The PDK used here is ASAP7 with modified .lib files: the timing, capacitance and power values were changed, while the .lef, .gds and wire RC files are unchanged. All results below are for the modified .lib, and differ from what the original PDK gives.

--- config.mk ---
export PLATFORM = asap7
export DESIGN_NAME = sync_fifo_flags
export DESIGN_NICKNAME = d
export VERILOG_FILES = /design/src/rtl/sync_fifo_pkg.sv /design/src/rtl/sync_fifo_ram.sv /design/src/rtl/sync_fifo_flags.sv
export SDC_FILE = /design/constraint.sdc
export NUM_CORES = 1
export LEC_CHECK = 0
export BUFFER_PORTS_ARGS = -buffer_cell BUFx2_ASAP7_75t_R
export CORE_MARGIN = 2.5
export CORE_UTILIZATION = 58
export CORNER = WC
export CTS_BUF_LIST = BUFx2_ASAP7_75t_R BUFx4_ASAP7_75t_R BUFx8_ASAP7_75t_R
export DETAILED_ROUTE_END_ITERATION = 8
export PLACE_DENSITY = 0.76
export SLEW_MARGIN = 5
export SYNTH_ARGS = -nofsm -noshare
export SYNTH_HDL_FRONTEND = slang
export SYNTH_SLANG_ARGS = --single-unit
export WC_NLDM_LIB_FILES = /design/modified/asap7sc7p5t_AO_RVT_SS_nldm_211120.lib /design/modified/asap7sc7p5t_INVBUF_RVT_SS_nldm_220122.lib /design/modified/asap7sc7p5t_OA_RVT_SS_nldm_211120.lib /design/modified/asap7sc7p5t_SIMPLE_RVT_SS_nldm_211120.lib /design/modified/asap7sc7p5t_SEQ_RVT_SS_nldm_220123.lib
--- constraint.sdc ---
# times in ps, capacitances in fF
create_clock -name clock -period 540 [get_ports clock]
set_input_delay 108 -clock clock [delete_from_list [all_inputs] [get_ports clock]]
set_output_delay 108 -clock clock [all_outputs]
set_load 1 [all_outputs]
--- src/rtl/sync_fifo_pkg.sv ---
// Shared defaults and pointer arithmetic for the single-clock flagged FIFO.
package sync_fifo_pkg;

    localparam int DEFAULT_ALMOST_FULL_MARGIN = 2;
    localparam int DEFAULT_ALMOST_EMPTY_LEVEL = 2;

    // Occupancy from wrap-bit pointers; result is modulo 2^(addr_width+1).
    function automatic logic [31:0] ptr_count(input logic [31:0] wr_ptr,
                                              input logic [31:0] rd_ptr,
                                              input int unsigned addr_width);
        logic [31:0] mask;
        mask = (32'd1 << (addr_width + 1)) - 32'd1;
        return (wr_ptr - rd_ptr) & mask;
    endfunction

endpackage

--- src/rtl/sync_fifo_ram.sv ---
// Storage array: registered write port, combinational read port, no reset.
module sync_fifo_ram #(
    parameter int DATA_WIDTH    = 4,
    parameter int ADDRESS_WIDTH = 5
) (
    input  logic                     clock,
    input  logic                     write_en,
    input  logic [ADDRESS_WIDTH-1:0] write_addr,
    input  logic [DATA_WIDTH-1:0]    write_data,
    input  logic [ADDRESS_WIDTH-1:0] read_addr,
    output logic [DATA_WIDTH-1:0]    read_data
);

    logic [DATA_WIDTH-1:0] mem_q [2**ADDRESS_WIDTH];

    always_ff @(posedge clock) begin
        if (write_en) mem_q[write_addr] <= write_data;
    end

    assign read_data = mem_q[read_addr];

endmodule

--- src/rtl/sync_fifo_flags.sv ---
// Single-clock FIFO with full-depth capacity, occupancy, threshold and sticky error flags.
// Define SYNC_FIFO_CLEAR_EN to add a synchronous clear input.
module sync_fifo_flags
    import sync_fifo_pkg::*;
#(
    parameter int DATA_WIDTH         = 4,
    parameter int ADDRESS_WIDTH      = 5,
    parameter int ALMOST_FULL_LEVEL  = (2**ADDRESS_WIDTH) - DEFAULT_ALMOST_FULL_MARGIN,
    parameter int ALMOST_EMPTY_LEVEL = DEFAULT_ALMOST_EMPTY_LEVEL
) (
    input  logic                     clock,
    input  logic                     reset,
`ifdef SYNC_FIFO_CLEAR_EN
    input  logic                     clear,
`endif
    input  logic [DATA_WIDTH-1:0]    write_data,
    input  logic                     write_valid,
    output logic                     write_ready,
    output logic [DATA_WIDTH-1:0]    read_data,
    output logic                     read_valid,
    input  logic                     read_ready,
    output logic [ADDRESS_WIDTH:0]   count,
    output logic                     full,
    output logic                     empty,
    output logic                     almost_full,
    output logic                     almost_empty,
    output logic                     overflow,
    output logic                     underflow
);

    localparam logic [ADDRESS_WIDTH:0] PTR_ONE = {{ADDRESS_WIDTH{1'b0}}, 1'b1};
    localparam logic [ADDRESS_WIDTH:0] AF_LVL  = (ADDRESS_WIDTH+1)'(ALMOST_FULL_LEVEL);
    localparam logic [ADDRESS_WIDTH:0] AE_LVL  = (ADDRESS_WIDTH+1)'(ALMOST_EMPTY_LEVEL);

    logic [ADDRESS_WIDTH:0] write_ptr_q, write_ptr_d;
    logic [ADDRESS_WIDTH:0] read_ptr_q, read_ptr_d;
    logic                   overflow_q, overflow_d;
    logic                   underflow_q, underflow_d;
    logic                   clear_int;
    logic                   push, pop;

`ifdef SYNC_FIFO_CLEAR_EN
    assign clear_int = clear;
`else
    assign clear_int = 1'b0;
`endif

    assign full  = (write_ptr_q[ADDRESS_WIDTH] != read_ptr_q[ADDRESS_WIDTH]) &&
                   (write_ptr_q[ADDRESS_WIDTH-1:0] == read_ptr_q[ADDRESS_WIDTH-1:0]);
    assign empty = (write_ptr_q == read_ptr_q);
    assign count = (ADDRESS_WIDTH+1)'(ptr_count(32'(write_ptr_q), 32'(read_ptr_q), ADDRESS_WIDTH));

    assign write_ready  = ~full;
    assign read_valid   = ~empty;
    assign almost_full  = (count >= AF_LVL);
    assign almost_empty = (count <= AE_LVL);
    assign overflow     = overflow_q;
    assign underflow    = underflow_q;

    // Handshakes gate on the flags, so a full FIFO never accepts a same-cycle bypass write.
    assign push = write_valid & ~full;
    assign pop  = read_ready & ~empty;

    always_comb begin
        write_ptr_d = write_ptr_q;
        read_ptr_d  = read_ptr_q;
        overflow_d  = overflow_q;
        underflow_d = underflow_q;
        if (clear_int) begin
            write_ptr_d = '0;
            read_ptr_d  = '0;
            overflow_d  = 1'b0;
            underflow_d = 1'b0;
        end else begin
            if (push) write_ptr_d = write_ptr_q + PTR_ONE;
            if (pop)  read_ptr_d  = read_ptr_q + PTR_ONE;
            overflow_d  = overflow_q | (write_valid & full);
            underflow_d = underflow_q | (read_ready & empty);
        end
    end

    always_ff @(posedge clock or posedge reset) begin
        if (reset) begin
            write_ptr_q <= '0;
            read_ptr_q  <= '0;
            overflow_q  <= 1'b0;
            underflow_q <= 1'b0;
        end else begin
            write_ptr_q <= write_ptr_d;
            read_ptr_q  <= read_ptr_d;
            overflow_q  <= overflow_d;
            underflow_q <= underflow_d;
        end
    end

    sync_fifo_ram #(
        .DATA_WIDTH   (DATA_WIDTH),
        .ADDRESS_WIDTH(ADDRESS_WIDTH)
    ) u_ram (
        .clock     (clock),
        .write_en  (push & ~clear_int),
        .write_addr(write_ptr_q[ADDRESS_WIDTH-1:0]),
        .write_data(write_data),
        .read_addr (read_ptr_q[ADDRESS_WIDTH-1:0]),
        .read_data (read_data)
    );

endmodule

--- asap7_excerpts/config.mk ---
# Some lines of asap7/config.mk
# A value set with ?= is a default, which the design's own settings replace.
export DONT_USE_CELLS          = *x1p*_ASAP7* *xp*_ASAP7*
export DONT_USE_CELLS          += SDF* ICG*
export PLACE_DENSITY ?= 0.60
export MIN_ROUTING_LAYER       ?= M2
export MIN_CLK_ROUTING_LAYER   ?= M4
export MAX_ROUTING_LAYER       ?= M7
--- asap7_excerpts/tech.lef ---
# Some lines of asap7/lef/asap7_tech_1x_201209.lef
LAYER M1
  TYPE ROUTING ;
  DIRECTION VERTICAL ;
  PITCH 0.036 ;
  WIDTH 0.018 ;
END M1
LAYER M2
  TYPE ROUTING ;
  DIRECTION HORIZONTAL ;
  WIDTH 0.018 ;
  PITCH 0.045 0.036 ;
END M2
LAYER M3
  TYPE ROUTING ;
  DIRECTION VERTICAL ;
  PITCH 0.036 ;
  WIDTH 0.018 ;
END M3
LAYER M4
  TYPE ROUTING ;
  DIRECTION HORIZONTAL ;
  PITCH 0.048 ;
  WIDTH 0.024 ;
END M4
LAYER M5
  TYPE ROUTING ;
  DIRECTION VERTICAL ;
  PITCH 0.048 ;
  WIDTH 0.024 ;
END M5
LAYER M6
  TYPE ROUTING ;
  DIRECTION HORIZONTAL ;
  PITCH 0.064 ;
  WIDTH 0.032 ;
END M6
LAYER M7
  TYPE ROUTING ;
  DIRECTION VERTICAL ;
  PITCH 0.064 ;
  WIDTH 0.032 ;
  TYPE ROUTING ;
  DIRECTION VERTICAL ;
END M7
# Some lines of asap7/lef/asap7sc7p5t_28_R_1x_220121a.lef
SITE asap7sc7p5t
  CLASS CORE ;
  SIZE 0.054 BY 0.270 ;
END asap7sc7p5t
--- asap7_excerpts/setRC.tcl ---
# Some lines of asap7/setRC.tcl
# kohm/um and fF/um, for estimates until the routed wires are extracted.
set_layer_rc -layer M2 -resistance 4.62311E-02 -capacitance 1.84542E-01
set_layer_rc -layer M3 -resistance 3.63251E-02 -capacitance 1.53955E-01
set_layer_rc -layer M4 -resistance 2.03083E-02 -capacitance 1.89434E-01
set_layer_rc -layer M5 -resistance 1.93005E-02 -capacitance 1.71593E-01
set_layer_rc -layer M6 -resistance 1.18619E-02 -capacitance 1.76146E-01
set_layer_rc -layer M7 -resistance 1.25311E-02 -capacitance 1.47030E-01
set_wire_rc -signal -resistance 3.23151E-02 -capacitance 1.73323E-01
set_wire_rc -clock -resistance 5.13971E-02 -capacitance 1.44549E-01
--- asap7_excerpts/modified/cells.lib ---
/* Modified .lib (not the original ASAP7 values) */
/* Excerpt of the modified library that the flow read. Cells: for some kinds of gate, the type with
   the most total area after synthesis of the first run. It also covers part of the worst setup path
   after layout of the first run. Delay tables are given for some arcs of that path, cut to the rows
   and columns near its slews and loads. Of an arc's conditions, only those that set its delay on
   the path are kept. The other tables are samples, cut to their first index points. Units and
   nominal conditions, the same in each file, are given once. Other cells, attributes and tables are
   omitted. */
/* /design/modified/asap7sc7p5t_AO_RVT_SS_nldm_211120.lib (modified) */
library (asap7sc7p5t_AO_RVT_SS_nldm_211120) {
  delay_model : table_lookup;
  capacitive_load_unit (1,ff);
  leakage_power_unit : "1pW";
  time_unit : "1ps";
  voltage_unit : "1V";
  nom_voltage : 0.63;
  lu_table_template (delay_template_7x7_x1) {
    variable_1 : input_net_transition;
    variable_2 : total_output_net_capacitance;
  }
  cell (AO21x1_ASAP7_75t_R) {
    area : 0.08748;
    leakage_power () {
      value : 1978.51;
    }
    pin (Y) {
      direction : output;
      function : "(A1 * A2) + (B)";
      max_capacitance : 46.08;
    }
    pin (A1) {
      direction : input;
      capacitance : 0.355009;
      rise_capacitance : 0.355009;
      fall_capacitance : 0.349871;
    }
    pin (A2) {
      direction : input;
      capacitance : 0.364494;
      rise_capacitance : 0.36433;
      fall_capacitance : 0.364494;
    }
    pin (B) {
      direction : input;
      capacitance : 0.365107;
      rise_capacitance : 0.362485;
      fall_capacitance : 0.365107;
    }
  }
  cell (AO221x1_ASAP7_75t_R) {
    area : 0.1458;
    pin (Y) {
      direction : output;
      function : "(A1 * A2) + (B1 * B2) + (C)";
      max_capacitance : 46.08;
      timing () {
        related_pin : "A2";
        timing_sense : positive_unate;
        timing_type : combinational;
        when : "(A1 * B1 * !B2 * !C)";
        cell_fall (delay_template_7x7_x1) {
          index_1 ("10, 20, 40, 80");
          index_2 ("0.72, 1.44");
          values ( \
            "56.8902, 63.746", \
            "59.647, 66.5251", \
            "64.4816, 71.382", \
            "72.2405, 79.267" \
          );
        }
      }
    }
    pin (A1) {
      direction : input;
      capacitance : 0.301637;
      rise_capacitance : 0.29968;
      fall_capacitance : 0.301637;
    }
    pin (A2) {
      direction : input;
      capacitance : 0.279221;
      rise_capacitance : 0.278594;
      fall_capacitance : 0.279221;
    }
    pin (B1) {
      direction : input;
      capacitance : 0.333723;
      rise_capacitance : 0.333646;
      fall_capacitance : 0.333723;
    }
    pin (B2) {
      direction : input;
      capacitance : 0.311232;
      rise_capacitance : 0.311232;
      fall_capacitance : 0.308409;
    }
    pin (C) {
      direction : input;
      capacitance : 0.309048;
      rise_capacitance : 0.306156;
      fall_capacitance : 0.309048;
    }
  }
}
/* /design/modified/asap7sc7p5t_INVBUF_RVT_SS_nldm_220122.lib (modified) */
library (asap7sc7p5t_INVBUF_RVT_SS_nldm_211120) {
  lu_table_template (delay_template_7x7_x1) {
    variable_1 : input_net_transition;
    variable_2 : total_output_net_capacitance;
  }
  power_lut_template (power_template_7x7_x1) {
    variable_1 : input_transition_time;
    variable_2 : total_output_net_capacitance;
  }
  cell (BUFx12f_ASAP7_75t_R) {
    area : 0.26244;
    pin (Y) {
      direction : output;
      function : "A";
      max_capacitance : 368.64;
      timing () {
        related_pin : "A";
        timing_sense : positive_unate;
        timing_type : combinational;
        cell_rise (delay_template_7x7_x1) {
          index_1 ("40, 80");
          index_2 ("11.52, 23.04");
          values ( \
            "49.8141, 59.1513", \
            "62.3429, 71.9528" \
          );
        }
      }
    }
    pin (A) {
      direction : input;
      capacitance : 1.47954;
      rise_capacitance : 1.47954;
      fall_capacitance : 1.47888;
    }
  }
  cell (BUFx3_ASAP7_75t_R) {
    area : 0.08748;
    leakage_power () {
      value : 2376.23;
    }
    pin (Y) {
      direction : output;
      function : "A";
      max_capacitance : 92.16;
      timing () {
        related_pin : "A";
        timing_sense : positive_unate;
        timing_type : combinational;
        cell_fall (delay_template_7x7_x1) {
          index_1 ("10, 20");
          index_2 ("1.44, 2.88, 5.76");
          values ( \
            "35.6832, 40.255, 47.8694", \
            "40.6166, 45.193, 52.826" \
          );
        }
      }
      internal_power () {
        related_pin : "A";
        rise_power (power_template_7x7_x1) {
          index_1 ("5, 10, 20");
          index_2 ("1.44, 2.88, 5.76");
          values ( \
            "0.375435, 0.390165, 0.404701", \
            "0.370672, 0.384361, 0.398914", \
            "0.361321, 0.372635, 0.386381" \
          );
        }
      }
    }
    pin (A) {
      direction : input;
      capacitance : 0.399641;
      rise_capacitance : 0.399606;
      fall_capacitance : 0.399641;
    }
  }
  cell (INVx1_ASAP7_75t_R) {
    area : 0.04374;
    leakage_power () {
      value : 530.369;
    }
    pin (Y) {
      direction : output;
      function : "!A";
      max_capacitance : 46.08;
      timing () {
        related_pin : "A";
        timing_sense : negative_unate;
        timing_type : combinational;
        cell_rise (delay_template_7x7_x1) {
          index_1 ("5, 10, 20");
          index_2 ("0.72, 1.44, 2.88");
          values ( \
            "12.42, 18.2791, 29.8484", \
            "14.6319, 20.5314, 32.1139", \
            "19.0125, 25.036, 36.6445" \
          );
        }
      }
    }
    pin (A) {
      direction : input;
      capacitance : 0.422499;
      rise_capacitance : 0.422499;
      fall_capacitance : 0.422022;
    }
  }
}
/* /design/modified/asap7sc7p5t_OA_RVT_SS_nldm_211120.lib (modified) */
library (asap7sc7p5t_OA_RVT_SS_nldm_211120) {
  lu_table_template (delay_template_7x7_x1) {
    variable_1 : input_net_transition;
    variable_2 : total_output_net_capacitance;
  }
  cell (OA211x2_ASAP7_75t_R) {
    area : 0.11664;
    pin (Y) {
      direction : output;
      function : "(A1 * B * C) + (A2 * B * C)";
      max_capacitance : 92.16;
      timing () {
        related_pin : "B";
        timing_sense : positive_unate;
        timing_type : combinational;
        when : "(A1 * A2 * C)";
        cell_fall (delay_template_7x7_x1) {
          index_1 ("10, 20, 40");
          index_2 ("1.44, 2.88");
          values ( \
            "65.2427, 72.713", \
            "69.0858, 76.553", \
            "77.5151, 84.9773" \
          );
        }
      }
    }
    pin (A1) {
      direction : input;
      capacitance : 0.339388;
      rise_capacitance : 0.337541;
      fall_capacitance : 0.339388;
    }
    pin (A2) {
      direction : input;
      capacitance : 0.361052;
      rise_capacitance : 0.361052;
      fall_capacitance : 0.360715;
    }
    pin (B) {
      direction : input;
      capacitance : 0.273706;
      rise_capacitance : 0.273706;
      fall_capacitance : 0.269951;
    }
    pin (C) {
      direction : input;
      capacitance : 0.281367;
      rise_capacitance : 0.281367;
      fall_capacitance : 0.276202;
    }
  }
  cell (OA21x2_ASAP7_75t_R) {
    area : 0.10206;
    leakage_power () {
      value : 3044.73;
    }
    pin (Y) {
      direction : output;
      function : "(A1 * B) + (A2 * B)";
      max_capacitance : 92.16;
      timing () {
        related_pin : "A2";
        timing_sense : positive_unate;
        timing_type : combinational;
        cell_fall (delay_template_7x7_x1) {
          index_1 ("20, 40, 80");
          index_2 ("1.44, 2.88, 5.76");
          values ( \
            "48.2966, 54.6557, 65.075", \
            "55.739, 62.0662, 72.1978", \
            "68.1954, 74.7602, 85.4815" \
          );
        }
      }
    }
    pin (A1) {
      direction : input;
      capacitance : 0.384754;
      rise_capacitance : 0.381248;
      fall_capacitance : 0.384754;
    }
    pin (A2) {
      direction : input;
      capacitance : 0.407193;
      rise_capacitance : 0.407193;
      fall_capacitance : 0.406609;
    }
    pin (B) {
      direction : input;
      capacitance : 0.398706;
      rise_capacitance : 0.398706;
      fall_capacitance : 0.39416;
    }
  }
}
/* /design/modified/asap7sc7p5t_SIMPLE_RVT_SS_nldm_211120.lib (modified) */
library (asap7sc7p5t_SIMPLE_RVT_SS_nldm_211120) {
  lu_table_template (delay_template_7x7_x1) {
    variable_1 : input_net_transition;
    variable_2 : total_output_net_capacitance;
  }
  power_lut_template (power_template_7x7_x1) {
    variable_1 : input_transition_time;
    variable_2 : total_output_net_capacitance;
  }
  cell (AND3x1_ASAP7_75t_R) {
    area : 0.08748;
    leakage_power () {
      value : 1432.41;
    }
    pin (Y) {
      direction : output;
      function : "(A * B * C)";
      max_capacitance : 46.08;
      timing () {
        related_pin : "A";
        timing_sense : positive_unate;
        timing_type : combinational;
        cell_rise (delay_template_7x7_x1) {
          index_1 ("5, 10, 20");
          index_2 ("0.72, 1.44, 2.88");
          values ( \
            "40.1301, 47.4304, 60.0952", \
            "41.6449, 48.9021, 61.6032", \
            "45.1172, 52.3957, 65.0878" \
          );
        }
      }
    }
    pin (A) {
      direction : input;
      capacitance : 0.449908;
      rise_capacitance : 0.448578;
      fall_capacitance : 0.449908;
    }
    pin (B) {
      direction : input;
      capacitance : 0.419129;
      rise_capacitance : 0.419129;
      fall_capacitance : 0.411627;
    }
    pin (C) {
      direction : input;
      capacitance : 0.418481;
      rise_capacitance : 0.418481;
      fall_capacitance : 0.409529;
    }
  }
  cell (MAJx2_ASAP7_75t_R) {
    area : 0.13122;
    leakage_power () {
      value : 3121.15;
    }
    pin (Y) {
      direction : output;
      function : "(A * B) + (A * C) + (B * C)";
      max_capacitance : 92.16;
      timing () {
        related_pin : "A";
        timing_sense : positive_unate;
        timing_type : combinational;
        cell_rise (delay_template_7x7_x1) {
          index_1 ("5, 10, 20");
          index_2 ("1.44, 2.88, 5.76");
          values ( \
            "22.8312, 27.0716, 34.4148", \
            "23.9295, 28.1581, 35.5103", \
            "26.2314, 30.4507, 37.7889" \
          );
        }
      }
    }
    pin (A) {
      direction : input;
      capacitance : 0.51141;
      rise_capacitance : 0.511146;
      fall_capacitance : 0.51141;
    }
    pin (B) {
      direction : input;
      capacitance : 0.962532;
      rise_capacitance : 0.954804;
      fall_capacitance : 0.962532;
    }
    pin (C) {
      direction : input;
      capacitance : 0.812011;
      rise_capacitance : 0.812011;
      fall_capacitance : 0.810441;
    }
  }
  cell (NAND2x1_ASAP7_75t_R) {
    area : 0.08748;
    leakage_power () {
      value : 1070.89;
    }
    pin (Y) {
      direction : output;
      function : "(!A) + (!B)";
      max_capacitance : 46.08;
      timing () {
        related_pin : "B";
        timing_sense : negative_unate;
        timing_type : combinational;
        cell_fall (delay_template_7x7_x1) {
          index_1 ("10, 20, 40");
          index_2 ("0.72, 1.44, 2.88");
          values ( \
            "13.156, 17.1163, 24.9337", \
            "16.7923, 21.3051, 29.1174", \
            "21.6753, 27.8723, 37.6279" \
          );
        }
      }
      internal_power () {
        related_pin : "B";
        rise_power (power_template_7x7_x1) {
          index_1 ("5, 10, 20");
          index_2 ("0.72, 1.44, 2.88");
          values ( \
            "0.154834, 0.159677, 0.1632", \
            "0.148475, 0.154539, 0.158739", \
            "0.143537, 0.146808, 0.152931" \
          );
        }
      }
    }
    pin (A) {
      direction : input;
      capacitance : 0.869405;
      rise_capacitance : 0.869405;
      fall_capacitance : 0.838875;
    }
    pin (B) {
      direction : input;
      capacitance : 0.868977;
      rise_capacitance : 0.868891;
      fall_capacitance : 0.868977;
    }
  }
  cell (NOR2x1_ASAP7_75t_R) {
    area : 0.08748;
    leakage_power () {
      value : 2191.1;
    }
    pin (Y) {
      direction : output;
      function : "(!A * !B)";
      max_capacitance : 46.08;
      timing () {
        related_pin : "A";
        timing_sense : negative_unate;
        timing_type : combinational;
        cell_rise (delay_template_7x7_x1) {
          index_1 ("5, 10, 20");
          index_2 ("0.72, 1.44, 2.88");
          values ( \
            "14.363, 19.1526, 28.6273", \
            "16.0441, 20.8692, 30.3828", \
            "18.9543, 23.8155, 33.3869" \
          );
        }
      }
    }
    pin (A) {
      direction : input;
      capacitance : 0.752164;
      rise_capacitance : 0.730474;
      fall_capacitance : 0.752164;
    }
    pin (B) {
      direction : input;
      capacitance : 0.764523;
      rise_capacitance : 0.764523;
      fall_capacitance : 0.763145;
    }
  }
  cell (OR3x1_ASAP7_75t_R) {
    area : 0.08748;
    leakage_power () {
      value : 1382;
    }
    pin (Y) {
      direction : output;
      function : "(A) + (B) + (C)";
      max_capacitance : 46.08;
      timing () {
        related_pin : "A";
        timing_sense : positive_unate;
        timing_type : combinational;
        cell_rise (delay_template_7x7_x1) {
          index_1 ("5, 10");
          index_2 ("0.72, 1.44");
          values ( \
            "16.1707, 20.2673", \
            "17.6366, 21.7534" \
          );
        }
      }
    }
    pin (A) {
      direction : input;
      capacitance : 0.554671;
      rise_capacitance : 0.554671;
      fall_capacitance : 0.553923;
    }
    pin (B) {
      direction : input;
      capacitance : 0.516012;
      rise_capacitance : 0.509352;
      fall_capacitance : 0.516012;
    }
    pin (C) {
      direction : input;
      capacitance : 0.516538;
      rise_capacitance : 0.507515;
      fall_capacitance : 0.516538;
    }
  }
  cell (TIEHIx1_ASAP7_75t_R) {
    area : 0.04374;
    leakage_power () {
      value : 0.981812;
    }
    pin (H) {
      direction : output;
      function : "1";
    }
  }
  cell (XNOR2x2_ASAP7_75t_R) {
    area : 0.16038;
    leakage_power () {
      value : 2984.76;
    }
    pin (Y) {
      direction : output;
      function : "(A * B) + (!A * !B)";
      max_capacitance : 92.16;
      timing () {
        related_pin : "A";
        timing_sense : positive_unate;
        timing_type : combinational;
        when : "B";
        cell_rise (delay_template_7x7_x1) {
          index_1 ("5, 10");
          index_2 ("1.44, 2.88, 5.76");
          values ( \
            "29.0033, 34.3559, 43.6042", \
            "30.207, 35.5614, 44.8106" \
          );
        }
      }
    }
    pin (A) {
      direction : input;
      capacitance : 0.667621;
      rise_capacitance : 0.667019;
      fall_capacitance : 0.667621;
    }
    pin (B) {
      direction : input;
      capacitance : 0.635505;
      rise_capacitance : 0.635505;
      fall_capacitance : 0.5725;
    }
  }
}
/* /design/modified/asap7sc7p5t_SEQ_RVT_SS_nldm_220123.lib (modified) */
library (asap7sc7p5t_SEQ_RVT_SS_nldm_220123) {
  lu_table_template (delay_template_7x7) {
    variable_1 : input_net_transition;
    variable_2 : total_output_net_capacitance;
  }
  power_lut_template (passive_power_template_7x1) {
    variable_1 : input_transition_time;
  }
  cell (DFFASRHQNx1_ASAP7_75t_R) {
    area : 0.37908;
    pin (QN) {
      direction : output;
      function : "IQN";
      max_capacitance : 46.08;
      timing () {
        related_pin : "CLK";
        timing_sense : non_unate;
        timing_type : rising_edge;
        cell_rise (delay_template_7x7) {
          index_1 ("10, 20, 40");
          index_2 ("1.44, 2.88, 5.76");
          values ( \
            "67.4649, 78.113, 95.7409", \
            "70.4085, 81.058, 98.686", \
            "75.8768, 86.524, 104.158" \
          );
        }
      }
    }
    pin (CLK) {
      direction : input;
      capacitance : 0.381904;
      rise_capacitance : 0.381904;
      fall_capacitance : 0.381388;
    }
    pin (D) {
      direction : input;
      capacitance : 0.464474;
      rise_capacitance : 0.464474;
      fall_capacitance : 0.45909;
    }
    pin (RESETN) {
      direction : input;
      capacitance : 0.619542;
      rise_capacitance : 0.619542;
      fall_capacitance : 0.616938;
    }
    pin (SETN) {
      direction : input;
      capacitance : 0.903241;
      rise_capacitance : 0.903241;
      fall_capacitance : 0.902792;
    }
    ff (IQN,IQNN) {
      clear : "!SETN";
      clocked_on : "CLK";
      next_state : "!D";
      preset : "!RESETN";
    }
  }
  cell (DFFHQNx1_ASAP7_75t_R) {
    area : 0.2916;
    leakage_power () {
      value : 4470.5;
    }
    pin (QN) {
      direction : output;
      function : "IQN";
      max_capacitance : 46.08;
    }
    pin (CLK) {
      direction : input;
      capacitance : 0.393041;
      rise_capacitance : 0.392979;
      fall_capacitance : 0.393041;
      internal_power () {
        when : "(!D * !QN)";
        fall_power (passive_power_template_7x1) {
          index_1 ("5, 10");
          values ( \
            "0.771726, 0.76813" \
          );
        }
      }
    }
    pin (D) {
      direction : input;
      capacitance : 0.461759;
      rise_capacitance : 0.461759;
      fall_capacitance : 0.456418;
    }
    ff (IQN,IQNN) {
      clocked_on : "CLK";
      next_state : "!D";
    }
  }
}
Results with the modified .lib:
Word-level counts from Yosys, hierarchy flattened
Memory sizes are Yosys's and may differ from the RTL's.
Index checks and enable logic that the tools add are counted.
{"block": "word_totals", "register_bits": 14, "ram_bits": 128, "inputBits": 8, "output_inout_bits": 18, "wordCells": 24, "n_memories": 1}
{"name": "u_ram.mem_q", "depth": 32, "width": 4, "rd": 1, "rd_ports_with_merged_regs": 0, "write_ports": 1, "line": "sync_fifo_ram.sv:14", "text": "logic [DATA_WIDTH-1:0] mem_q [2**ADDRESS_WIDTH];"}
{"block": "classes", "add_sub_neg": 3, "n_lt_le_gt_ge": 2, "n_eq_ne": 3, "n_mux": 2, "bitwise": 8, "n_reduce_logical": 1}
{"op": "$add 6x1->6 const B", "n": 2}
{"op": "$eq 6x6->1", "n": 1}
{"op": "$ge 6x5->1 const B", "n": 1}
{"op": "$le 6x2->1 const B", "n": 1}
{"op": "$sub 6x6->6", "n": 1}
{"op": "$eq 5x5->1", "n": 1}
{"op": "$and 1x1->1", "n": 4}
{"op": "$mux 1", "n": 2}
{"op": "$not 1->1", "n": 2}
{"op": "$or 1x1->1", "n": 2}
{"op": "$logic_and 1x1->1", "n": 1}
{"op": "$ne 1x1->1", "n": 1}

Depth between registers and ports, before layout
Gate-level depths: netlist of the first run.
{"block": "logic_depth", "ltp_word": 6, "ltp_mapped": 10, "ltp_nobuf": 8}

Cells and area by module
A second synthesis of the first run with hierarchy kept.
{"block": "hier_totals", "cells_unflattened": 970, "area_unflattened_um2": 116.013}
{"mod": "sync_fifo_ram", "n_inst": 1, "cells_per_inst": 857, "area_each_um2": 99.873, "seq_area_each_um2": 37.325}
{"mod": "sync_fifo_flags", "n_inst": 1, "cells_per_inst": 113, "area_each_um2": 16.140, "seq_area_each_um2": 5.307}

Worst setup path before layout of the first run
Ideal clock, no wire load.
{"block": "synth_timing", "path_type": "reg-to-output", "start": "register read_ptr_q[0]", "end": "output port read_data[2]", "t_arrival_ps": 487.1, "t_required_ps": 432.0, "path_slack_ps": -55.1, "stages_incl_launch_ff": 9, "path_buffers": 4, "cell_sequence": "DFFASRHQNx1 BUFx3 BUFx3 BUFx2 OA211x2 OA21x2 AO221x1 OA21x2 BUFx2"}
{"block": "synth_between", "elab_chain_cells": 1}
{"item": "start: declaration", "line": "sync_fifo_flags.sv:36", "text": "logic [ADDRESS_WIDTH:0] read_ptr_q, read_ptr_d;"}
{"item": "start signal: assignment", "line": "sync_fifo_flags.sv:90", "text": "read_ptr_q <= read_ptr_d;"}
{"item": "$mem_v2 32x4"}
{"item": "end: declaration", "line": "sync_fifo_flags.sv:19", "text": "output logic [DATA_WIDTH-1:0] read_data,"}
Every way passes these cells.

Worst setup path in the final report of the first run
{"block": "layout_timing", "start": "register read_ptr_q[0]", "end": "output port read_data[1]"}
The elaborated chain is that of the path after synthesis.

Cells and area after synthesis of the first run, for the excerpt's cell types
{"lib_cell": "DFFHQNx1", "n": 128, "total_area_um2": 37.325}
{"lib_cell": "BUFx3", "n": 124, "total_area_um2": 10.848}
{"lib_cell": "NAND2x1", "n": 107, "total_area_um2": 9.360}
{"lib_cell": "AO21x1", "n": 106, "total_area_um2": 9.273}
{"lib_cell": "NOR2x1", "n": 87, "total_area_um2": 7.611}
{"lib_cell": "OA21x2", "n": 66, "total_area_um2": 6.736}
{"lib_cell": "OA211x2", "n": 49, "total_area_um2": 5.715}
{"lib_cell": "DFFASRHQNx1", "n": 14, "total_area_um2": 5.307}
{"lib_cell": "INVx1", "n": 73, "total_area_um2": 3.193}
{"lib_cell": "OR3x1", "n": 23, "total_area_um2": 2.012}
{"lib_cell": "XNOR2x2", "n": 12, "total_area_um2": 1.925}
{"lib_cell": "AND3x1", "n": 20, "total_area_um2": 1.750}
{"lib_cell": "AO221x1", "n": 5, "total_area_um2": 0.729}
{"lib_cell": "MAJx2", "n": 2, "total_area_um2": 0.262}
{"lib_cell": "TIEHIx1", "n": 1, "total_area_um2": 0.044}
{"lib_cell": "types not in the excerpt (20)", "n": 169, "total_area_um2": 16.475}
{"lib_cell": "total", "n": 986, "total_area_um2": 118.565}

Worst setup path after layout of the first run, arc by arc
With extracted wires. A load is pins plus wire; the timer also models wire resistance, so a delay can differ from the table's value at that load.
{"block": "layout_launch", "path_type": "reg-to-output", "launch_clock_arrival_ps": 145.4}
{"lib_cell": "DFFASRHQNx1", "pins": "CLK->QN", "edge_in_out": "rise->rise", "input_wire_delay_ps": 0.0, "in_slew_ps": 33.2, "load_fF": 3.95, "arc_delay_ps": 91.1}
{"lib_cell": "BUFx12f", "pins": "A->Y", "edge_in_out": "rise->rise", "input_wire_delay_ps": 0.3, "in_slew_ps": 62.3, "load_fF": 14.75, "arc_delay_ps": 58.9}
{"lib_cell": "NAND2x1", "pins": "B->Y", "edge_in_out": "rise->fall", "input_wire_delay_ps": 1.8, "in_slew_ps": 36.9, "load_fF": 0.33, "arc_delay_ps": 17.7}
{"lib_cell": "OA211x2", "pins": "B->Y", "edge_in_out": "fall->fall", "input_wire_delay_ps": 0.0, "in_slew_ps": 18.4, "load_fF": 0.63, "arc_delay_ps": 64.3}
{"lib_cell": "OA21x2", "pins": "A2->Y", "edge_in_out": "fall->fall", "input_wire_delay_ps": 0.1, "in_slew_ps": 24.3, "load_fF": 0.42, "arc_delay_ps": 45.4}
{"lib_cell": "AO21x1", "pins": "B->Y", "edge_in_out": "fall->fall", "input_wire_delay_ps": 0.0, "in_slew_ps": 15.3, "load_fF": 2.21, "arc_delay_ps": 52.7}
{"lib_cell": "AO221x1", "pins": "A2->Y", "edge_in_out": "fall->fall", "input_wire_delay_ps": 0.7, "in_slew_ps": 37.9, "load_fF": 0.75, "arc_delay_ps": 64.3}
{"lib_cell": "OA21x2", "pins": "A2->Y", "edge_in_out": "fall->fall", "input_wire_delay_ps": 0.1, "in_slew_ps": 24.9, "load_fF": 0.60, "arc_delay_ps": 46.4}
{"lib_cell": "BUFx3", "pins": "A->Y", "edge_in_out": "fall->fall", "input_wire_delay_ps": 0.1, "in_slew_ps": 16.3, "load_fF": 1.51, "arc_delay_ps": 38.9}
{"block": "layout_capture", "t_arrival_ps": 628.3, "t_required_ps": 432.0, "path_slack_ps": -196.3}

Results with the modified .lib:
==> impl_metrics.yaml, run 1 <==
timing:
  slew_headroom_pct: 23.5
  period_minus_slack_ps: 736
  worst_hold_slack_ps: 13.5
  hold_violations: 0
  finalClockSkew_ps: 8.30
  rsz0062_at_grt: "true"
  maxSlewViolCount: 0
  min_period_over_period_pct: 136
  setup_viol: 56
  worst_slack_ps: -196
  worst-slew-pin-transition_ps: 245
  fmax_ghz: 1.36
cts:
  cts_buffer_depth: 2
  cts_tree: "done"
  cts-root-buf: "BUFx4"
  h-tree-depth: 4
  holdBufCountCts: 0
  clk_pin_slew_ps: 33
  clock-sinks: 142
  numCtsBuffers: 17
  clock_latency_ps: 146
critical_path:
  cp-end-kind: "output port"
  required_ps: 432
  ff2ff_path_depth: 9
  path_class: "reg2out"
  arrival_ps: 628
  crit_path_start_kind: "register"
  critical_path.max_fanout: 21
power:
  powerDensity_mw_per_mm2: 17500
  p_total_w: 0.00211
  leakagePower_nw: 1570
  vdd_drop_max_uv: 6850
layout:
  n_fill_cell: 987
  drive_gt1_share_pct: 33.6
  final_common_cell: "DFFHQNx1"
  area_growth_pct: 1.61
  num_antenna_cells: 0
  nNetsFinal: 885
  final_cell_mix: "DFFHQNx1 (128), NAND2x1 (107), AO21x1 (106)"
  seq_area_um2: 42.6
  multi_input_area_um2: 56.6
floorplan:
  die_h_um: 19.3
  io_pins: 26
  coreArea_um2: 200
  start_util_pct: 59.2
  die_area_um2: 372
  die_w_um: 19.3
  rows: 52
synth:
  synth_top_flop_cell: "DFFHQNx1"
  synthCells: 986
  synth-xor-area-share_pct: 2.61
  synth.distinct_cells: 35
  yosys_register_bits: 142
  synth_comb_area_leader: "simple AND/OR/NAND/NOR gates"
  synth_compound_area_share_pct: 21.4
  netlist_area_um2: 119
  yosysSeqAreaShare_pct: 36.0
  yosys_warnings: 1
  synthArstFlopShare_pct: 9.86
  avgSynthCellArea_um2: 0.120
  synth_fa_ha_area_share_pct: 0.394
  yosys.area_share.simple_pct: 21.5
hold_path:
  min_path_type: "in2reg"
  min_path_cells: 2
detailed_routing:
  wl_m4_um: 202
  wl_per_cell_um: 2.15
  vias: 7189
  antenna_left: 0
  wirelength_m2_um: 899
  drt_pass1_iterations: 3
  drt-initial-drc-count: 191
  drc: 0
  routed_wl_mm: 2.14
  via_per_inst: 7.24
  wl_m3_mm: 1.01
global_route:
  grt_max_degree: 33
  grt_pass1_wl_mm: 3.34
  grt_overflow: 0
  grt_pass1_vias: 6336
  gr-usage-all-layers_pct: 7.00
outcome:
  violations: "negative setup slack"
  status: "finished with violations"
place:
  portBuffers: 25
  dp_hpwl_mm: 1.48
  gp_congestion: 0.584
flow_run:
  drv_cap: 0
==> report_power, final <==
| group | switching [W] | leakage (nW) | total (W) | internal (W) |
|---|---|---|---|---|
| Combinational | 0.000325 | 870 | 0.000975 | 0.000649 |
| Sequential | 0.0000869 | 637 | 0.000887 | 0.000800 |
| Clock | 0.0000920 | 67.1 | 0.000252 | 0.000160 |
| Total | 0.000504 | 1570 | 0.00211 | 0.00161 |
==> cell type report <==
class,instances,area share (%)
inverter,73,2.76
tap,104,2.52
timing repair buffer,71,7.78
multi-input combinational,557,47.0
clock buffer,17,2.41
sequential,142,35.4
clock inverter,15,1.66
tie,14,0.508
==> stage by stage <==
step,worst slack [ps],cells,utilization [%],TNS (ps),instance area [µm²]
2_1_floorplan,-10.1,999,-,-41.2,120
3_3_place_gp,-38.1,958,56.1,-1155,112
3_5_place_dp,-43.6,958,56.1,-1878,112
4_1_cts,-198,993,59.9,-2929,120
5_1_grt,-219,993,60.2,-4616,120
6_report,-196,993,60.2,-2941,120
==> cell families after synthesis <==
kind of cell / after synthesis
buffers and inverters: 287
and+or+nand+nor: 284
AOI/OAI and AO/OA: 250
DFF: 142
xor gates and xnor gates: 19
adders and majority gates: 3
other: 1
==> path summary, 6_finish.rpt <==
check / start / endpoint / slack (ps)
min in group asynchronous: reset / overflow / 44
hold reg to reg: u_ram.mem_q[17][2] / u_ram.mem_q[17][2] / 67
setup reg to reg: read_ptr_q[0] / u_ram.mem_q[24][2] / -33
hold / removal: write_valid / overflow / 13
setup / recovery: read_ptr_q[0] / read_data[1] / -196
max in group asynchronous: reset / read_ptr_q[4] / 445
==> layer usage <==
metal | vias up | track usage (%) | share of wire (%)
M1 | 2857 | - | -
M2 | 3923 | 17.3 | 42
M3 | 386 | 13.4 | 47
M4 | 23 | 1.93 | 9.5
M5 | 0 | 1.31 | 1.2
M6 | 0 | 0 | 0
M7 | - | 0 | 0
==> synth_stat cells (2+ instances only) <==
library cell | n | area share, %
OAI21x1 | 11 | 1.1
NOR2x1 | 87 | 6.4
BUFx3 | 124 | 9.1
AND3x1 | 20 | 1.5
AO221x1 | 5 | 0.61
XNOR2x2 | 12 | 1.6
NAND2x1 | 107 | 7.9
OR2x2 | 9 | 0.66
OA211x2 | 49 | 4.8
AND4x1 | 11 | 0.95
AOI22x1 | 2 | 0.25
INVx1 | 73 | 2.7
OR4x1 | 8 | 0.69
BUFx6f | 10 | 1.2
BUFx2 | 78 | 4.8
DFFASRHQNx1 | 14 | 4.5
AO21x1 | 106 | 7.8
XNOR2x1 | 3 | 0.44
AOI21x1 | 7 | 0.69
OR5x1 | 3 | 0.30
DFFHQNx1 | 128 | 31
MAJx2 | 2 | 0.22
AND2x2 | 14 | 1.0
BUFx4f | 2 | 0.20
XOR2x2 | 4 | 0.54
OR3x1 | 23 | 1.7
OA21x2 | 66 | 5.7
==> flip-flops by register name (all words and copies together), names as in the netlist <==
register / count
write_ptr_q: 6
u_ram.mem_q: 128
underflow: 1
read_ptr_q: 6
overflow: 1
==> timing repair <==
action | 4_1_cts | 5_1_grt
endpoints found under the setup margin | 135 | 148
resized for setup | 61 | 13
setup buffers | 1 | 0
pin swaps | 7 | 3
cloned | 2 | 0
==> critical path, stage by stage (launching register included) <==
cell         delay, ps
DFFASRHQNx1         91
BUFx12f             59
NAND2x1             18
OA211x2             64
OA21x2              45
AO21x1              53
AO221x1             64
OA21x2              46
BUFx3               39
(Power assumes the default switching activity.)
==> inputs of run 2 (changes only) <==
==> constraint.sdc (replaced) <==
# times in ps, capacitances in fF
create_clock -name clock -period 540 [get_ports clock]
set_input_delay 162 -clock clock [delete_from_list [all_inputs] [get_ports clock]]
set_output_delay 162 -clock clock [all_outputs]
set_load 1 [all_outputs]
Results with the modified .lib:
==> run 2 against run 1 <==
The flow still finishes with violations (negative setup slack). Core utilization rose by 2.3 points. Via count rose by 3.8%. Worst hold slack improved by 51 ps. Clock power barely moved. Non-clock buffer count rose by 20. Worst setup slack got worse by 56 ps. Sequential power barely moved. Power rose by 3.1%. Maximum frequency fell by 7.0%. Routed wire length rose by 7.6%. Die area did not move. Combinational power rose by 7%.
==> impl_metrics.yaml, run 2 (synthesis results as in run 1) <==
outcome:
  status: "finished with violations"
  violations: "negative setup slack"
cts:
  holdBufCountCts: 0
  clk_pin_slew_ps: 33
  numCtsBuffers: 17
  clock_latency_ps: 150
  cts_buffer_depth: 2
  cts_tree: "done"
  h-tree-depth: 4
  clock-sinks: 142
  cts-root-buf: "BUFx4"
layout:
  final_cell_mix: "DFFHQNx1 (128), AO21x1 (106), NAND2x1 (105)"
  seq_area_um2: 42.6
  drive_gt1_share_pct: 35.4
  top_regs: "u_ram.mem_q x128, read_ptr_q x6, write_ptr_q x6"
  nNetsFinal: 905
  largest_reg_flops: 128
  regMostFlops: "u_ram.mem_q"
  final_common_cell: "DFFHQNx1"
  area_growth_pct: 5.45
  finalInstanceArea_um2: 125
  num_antenna_cells: 0
  n_fill_cell: 968
  multi_input_area_um2: 56.8
critical_path:
  crit_path_frequent_cell: "AO21x1"
  arrival_ps: 630
  crit_chain: "BUFx12f -> BUFx6f -> OR2x2 -> OAI21x1 -> AO21x1 -> AO21x1 -> AO221x1 -> OA21x2 -> BUFx3"
  cp-end-kind: "output port"
  r2r-start: "read_ptr_q[2]"
  slowest_stage: "DFFASRHQNx1"
  critical_path.max_fanout: 17
  crit_path_start_kind: "register"
  required_ps: 378
  path_class: "reg2out"
  r2r_slack_ps: -110
  cp-startpoint: "read_ptr_q[0]"
  crit_path_max_incr_delay_ps: 91
power:
  powerDensity_mw_per_mm2: 17400
  leakagePower_nw: 1660
  p_total_w: 0.00218
  vdd_drop_max_uv: 7260
global_route:
  grt_pass1_wl_mm: 3.47
  grt_max_degree: 33
  gr-usage-all-layers_pct: 7.24
  grt_overflow: 0
  grt_pass1_vias: 6529
floorplan:
  die_w_um: 19.3
  io_pins: 26
  die_area_um2: 372
  coreArea_um2: 200
  die_h_um: 19.3
  start_util_pct: 59.2
  rows: 52
place:
  portBuffers: 25
  place_area_um2: 113
  gp_congestion: 0.563
  dp_hpwl_mm: 1.51
detailed_routing:
  antenna_left: 0
  drt_pass1_iterations: 4
  vias: 7465
  drt-initial-drc-count: 213
  drc: 0
  routed_wl_mm: 2.30
  via_per_inst: 7.37
  wl_per_cell_um: 2.27
timing:
  hold_violations: 0
  rsz0062_at_grt: "true"
  setup_viol: 145
  period_minus_slack_ps: 792
  worst-slew-pin-transition_ps: 246
  maxSlewViolCount: 0
  worst_slack_ps: -252
  slew_headroom_pct: 23.2
  min_period_over_period_pct: 147
  fmax_ghz: 1.26
  finalClockSkew_ps: 9.28
flow_run:
  drv_cap: 0
hold_path:
  min_from: "read_ready"
  min_path_type: "in2reg"
==> run 2: stage by stage <==
step	std cells	setup TNS [ps]	hold slack, ps	setup WS [ps]	utilization [%]
final	1013	-10569	64.5	-252	62.5
after global routing	1013	-12328	55.0	-275	62.5
after CTS	996	-3522	62.9	-251	60.4
after detailed placement	963	-2078	65.1	-106	56.4
after global placement	963	-1746	65.3	-101	56.4
after floorplan	999	-293	62.1	-64.1	-
==> run 2: metal layers <==
metal / vias up / global-route usage (%) / wire, µm
M7: - / 0 / 0
M6: 0 / 0 / 0
M5: 0 / 1.58 / 33
M4: 39 / 2.10 / 276
M3: 503 / 13.3 / 1060
M2: 4026 / 18.3 / 929
M1: 2897 / - / -
==> run 2: critical path, delay by kind of cell (launching register included) <==
family | cells | cell delay (ps)
DFF | 1 | 91
and+or+nand+nor | 1 | 25
AOI/OAI and AO/OA | 5 | 218
buffers and inverters | 3 | 142
==> run 2: worst paths after layout <==
check | cells after the start | end
max in group asynchronous | 2 | read_ptr_q[1]
setup reg to reg | 11 | u_ram.mem_q[24][1]
hold reg to reg | 1 | u_ram.mem_q[17][2]
setup / recovery | 9 | read_data[1]
hold / removal | 2 | underflow
min in group asynchronous | 2 | underflow
==> run 2: layout make-up <==
cell class	count	area share, %
Clock buffer	17	2.32
Tap cell	104	2.43
Inverter	73	2.66
Sequential cell	142	34.1
Clock inverter	15	2.02
Timing Repair Buffer	91	10.6
Multi-Input combinational cell	557	45.4
Tie cell	14	0.490
==> run 2: repair_timing <==
action,4_1_cts,5_1_grt
gates cloned,1,3
setup buffers,0,14
setup endpoints to repair,121,142
resized for setup,45,50
pin swaps,2,6
==> run 2: report_power, final <==
part	switching (W)	total [W]	leakage [nW]	internal (W)
clock network	0.0000903	0.000249	65.7	0.000159
logic	0.000339	0.00104	954	0.000702
registers	0.0000861	0.000887	637	0.000800
total	0.000516	0.00218	1660	0.00166
==> inputs of run 3 (changes only) <==
--- a/config.mk
+++ b/config.mk
@@ -12,6 +12,7 @@
 export CTS_BUF_LIST = BUFx2_ASAP7_75t_R BUFx4_ASAP7_75t_R BUFx8_ASAP7_75t_R
 export DETAILED_ROUTE_END_ITERATION = 8
 export PLACE_DENSITY = 0.76
+export SKIP_CTS_REPAIR_TIMING = 1
 export SLEW_MARGIN = 5
 export SYNTH_ARGS = -nofsm -noshare
 export SYNTH_HDL_FRONTEND = slang
Results with the modified .lib:
==> run 3 against run 2 <==
The flow still finishes with violations (negative setup slack). Sequential share of layout area rose by 0.33 points. Clock skew fell by 0.36 ps. First-iteration DRC count down 19%. Register-to-register slack improved by 59 ps. Largest cell class unchanged.
==> impl_metrics.yaml, run 3 (synthesis results as in run 1) <==
critical_path:
  cp-end-kind: "output port"
  crit_path_start_kind: "register"
  crit_chain: "BUFx12f -> NAND2x1 -> OA211x2 -> AO21x1 -> AO21x1 -> AO221x1 -> OA21x2 -> BUFx3"
  slowest_stage: "DFFASRHQNx1"
  arrival_ps: 629
  critical_path.max_fanout: 17
  crit_path_max_incr_delay_ps: 92
  crit_path_frequent_cell: "AO21x1"
  path_class: "reg2out"
  required_ps: 378
layout:
  seq_area_um2: 42.6
  multi_input_area_um2: 56.6
  final_common_cell: "DFFHQNx1"
  num_antenna_cells: 0
  top_regs: "u_ram.mem_q x128, read_ptr_q x6, write_ptr_q x6"
  final_cell_mix: "DFFHQNx1 (128), NAND2x1 (107), AO21x1 (106)"
  regMostFlops: "u_ram.mem_q"
  area_growth_pct: 4.44
  n_fill_cell: 977
  drive_gt1_share_pct: 35.0
  largest_reg_flops: 128
  utilization_pct: 61.9
  nNetsFinal: 905
hold_path:
  min_path_type: "reg2reg"
cts:
  numCtsBuffers: 17
  cts_buffer_depth: 2
  clock_latency_ps: 149
  cts-root-buf: "BUFx4"
  clock-sinks: 142
  h-tree-depth: 4
  clk_pin_slew_ps: 33
  cts_tree: "done"
outcome:
  status: "finished with violations"
  violations: "negative setup slack"
floorplan:
  die_h_um: 19.3
  rows: 52
  die_w_um: 19.3
  start_util_pct: 59.2
  coreArea_um2: 200
  die_area_um2: 372
  io_pins: 26
timing:
  worst-slew-pin-transition_ps: 241
  slew_headroom_pct: 24.7
  rsz0062_at_grt: "true"
  worst_slack_ps: -251
  min_period_over_period_pct: 147
  worst_hold_slack_ps: 64.6
  finalClockSkew_ps: 8.92
  hold_violations: 0
  maxSlewViolCount: 0
  setup_viol: 124
  period_minus_slack_ps: 791
  fmax_ghz: 1.26
flow_run:
  drv_cap: 0
place:
  portBuffers: 25
  gp_congestion: 0.563
  dp_hpwl_mm: 1.51
  dpl_worst_slack_ps: -106
detailed_routing:
  wl_m4_um: 275
  antenna_left: 0
  drt-initial-drc-count: 172
  vias: 7364
  routed_wl_mm: 2.27
  drt_pass1_iterations: 6
  wl_per_cell_um: 2.24
  via_per_inst: 7.27
  drc: 0
  wirelength_m2_um: 930
  wl_m3_mm: 1.04
power:
  p_total_w: 0.00218
  powerDensity_mw_per_mm2: 17600
  vdd_drop_max_uv: 8150
  leakagePower_nw: 1620
global_route:
  grt_max_degree: 33
  grt_overflow: 0
  gr-usage-all-layers_pct: 7.14
  grt_pass1_vias: 6437
  grt_pass1_wl_mm: 3.42
==> run 3: cell type report <==
type / count / share of cell area (%)
clock buffers: 17 / 2.34
multi-input cells: 557 / 45.7
inverters: 73 / 2.65
well taps: 104 / 2.45
flip-flops and latches: 142 / 34.4
clock inverters: 15 / 2.04
repair buffers: 91 / 9.93
tie cells: 14 / 0.495
==> run 3: worst paths after layout <==
check	slack, ps	cells past startpoint	start	to
max	-251	8	read_ptr_q[0]	read_data[1]
min	65	1	u_ram.mem_q[17][2]	u_ram.mem_q[17][2]
max reg2reg	-51	9	read_ptr_q[0]	u_ram.mem_q[8][3]
min reg2reg	65	1	u_ram.mem_q[17][2]	u_ram.mem_q[17][2]
max in group asynchronous	395	2	reset	write_ptr_q[4]
min in group asynchronous	98	2	reset	write_ptr_q[1]
==> run 3: where the power goes <==
| group | internal [W] | switching, W | leakage [nW] | total (W) |
|---|---|---|---|---|
| Sequential | 0.000800 | 0.0000860 | 637 | 0.000886 |
| Combinational | 0.000701 | 0.000337 | 919 | 0.00104 |
| Clock | 0.000159 | 0.0000901 | 65.7 | 0.000249 |
| Total | 0.00166 | 0.000513 | 1620 | 0.00218 |
==> run 3: critical path: cells and delay by family (launching register included) <==
family	cells	cell delay (ps)
flip-flops	1	92
buffers and inverters	2	97
AO/OA/AOI/OAI	5	267
AND/OR/NAND/NOR	1	20
==> run 3: per-stage QoR <==
step           TNS, ps  instance area, µm²  std cells
2_1_floorplan     -293                 120        999
3_3_place_gp     -1746                 113        963
3_5_place_dp     -2078                 113        963
4_1_cts          -5297                 118        995
5_1_grt          -6787                 124       1013
6_report         -5155                 124       1013
==> run 3: layer usage <==
metal,part of all wire (%),vias up,track usage (%)
M1,-,2897,-
M2,41,3919,18.0
M3,46,504,13.2
M4,12,44,2.19
M5,1.1,0,1.43
M6,0,0,0
M7,0,-,0
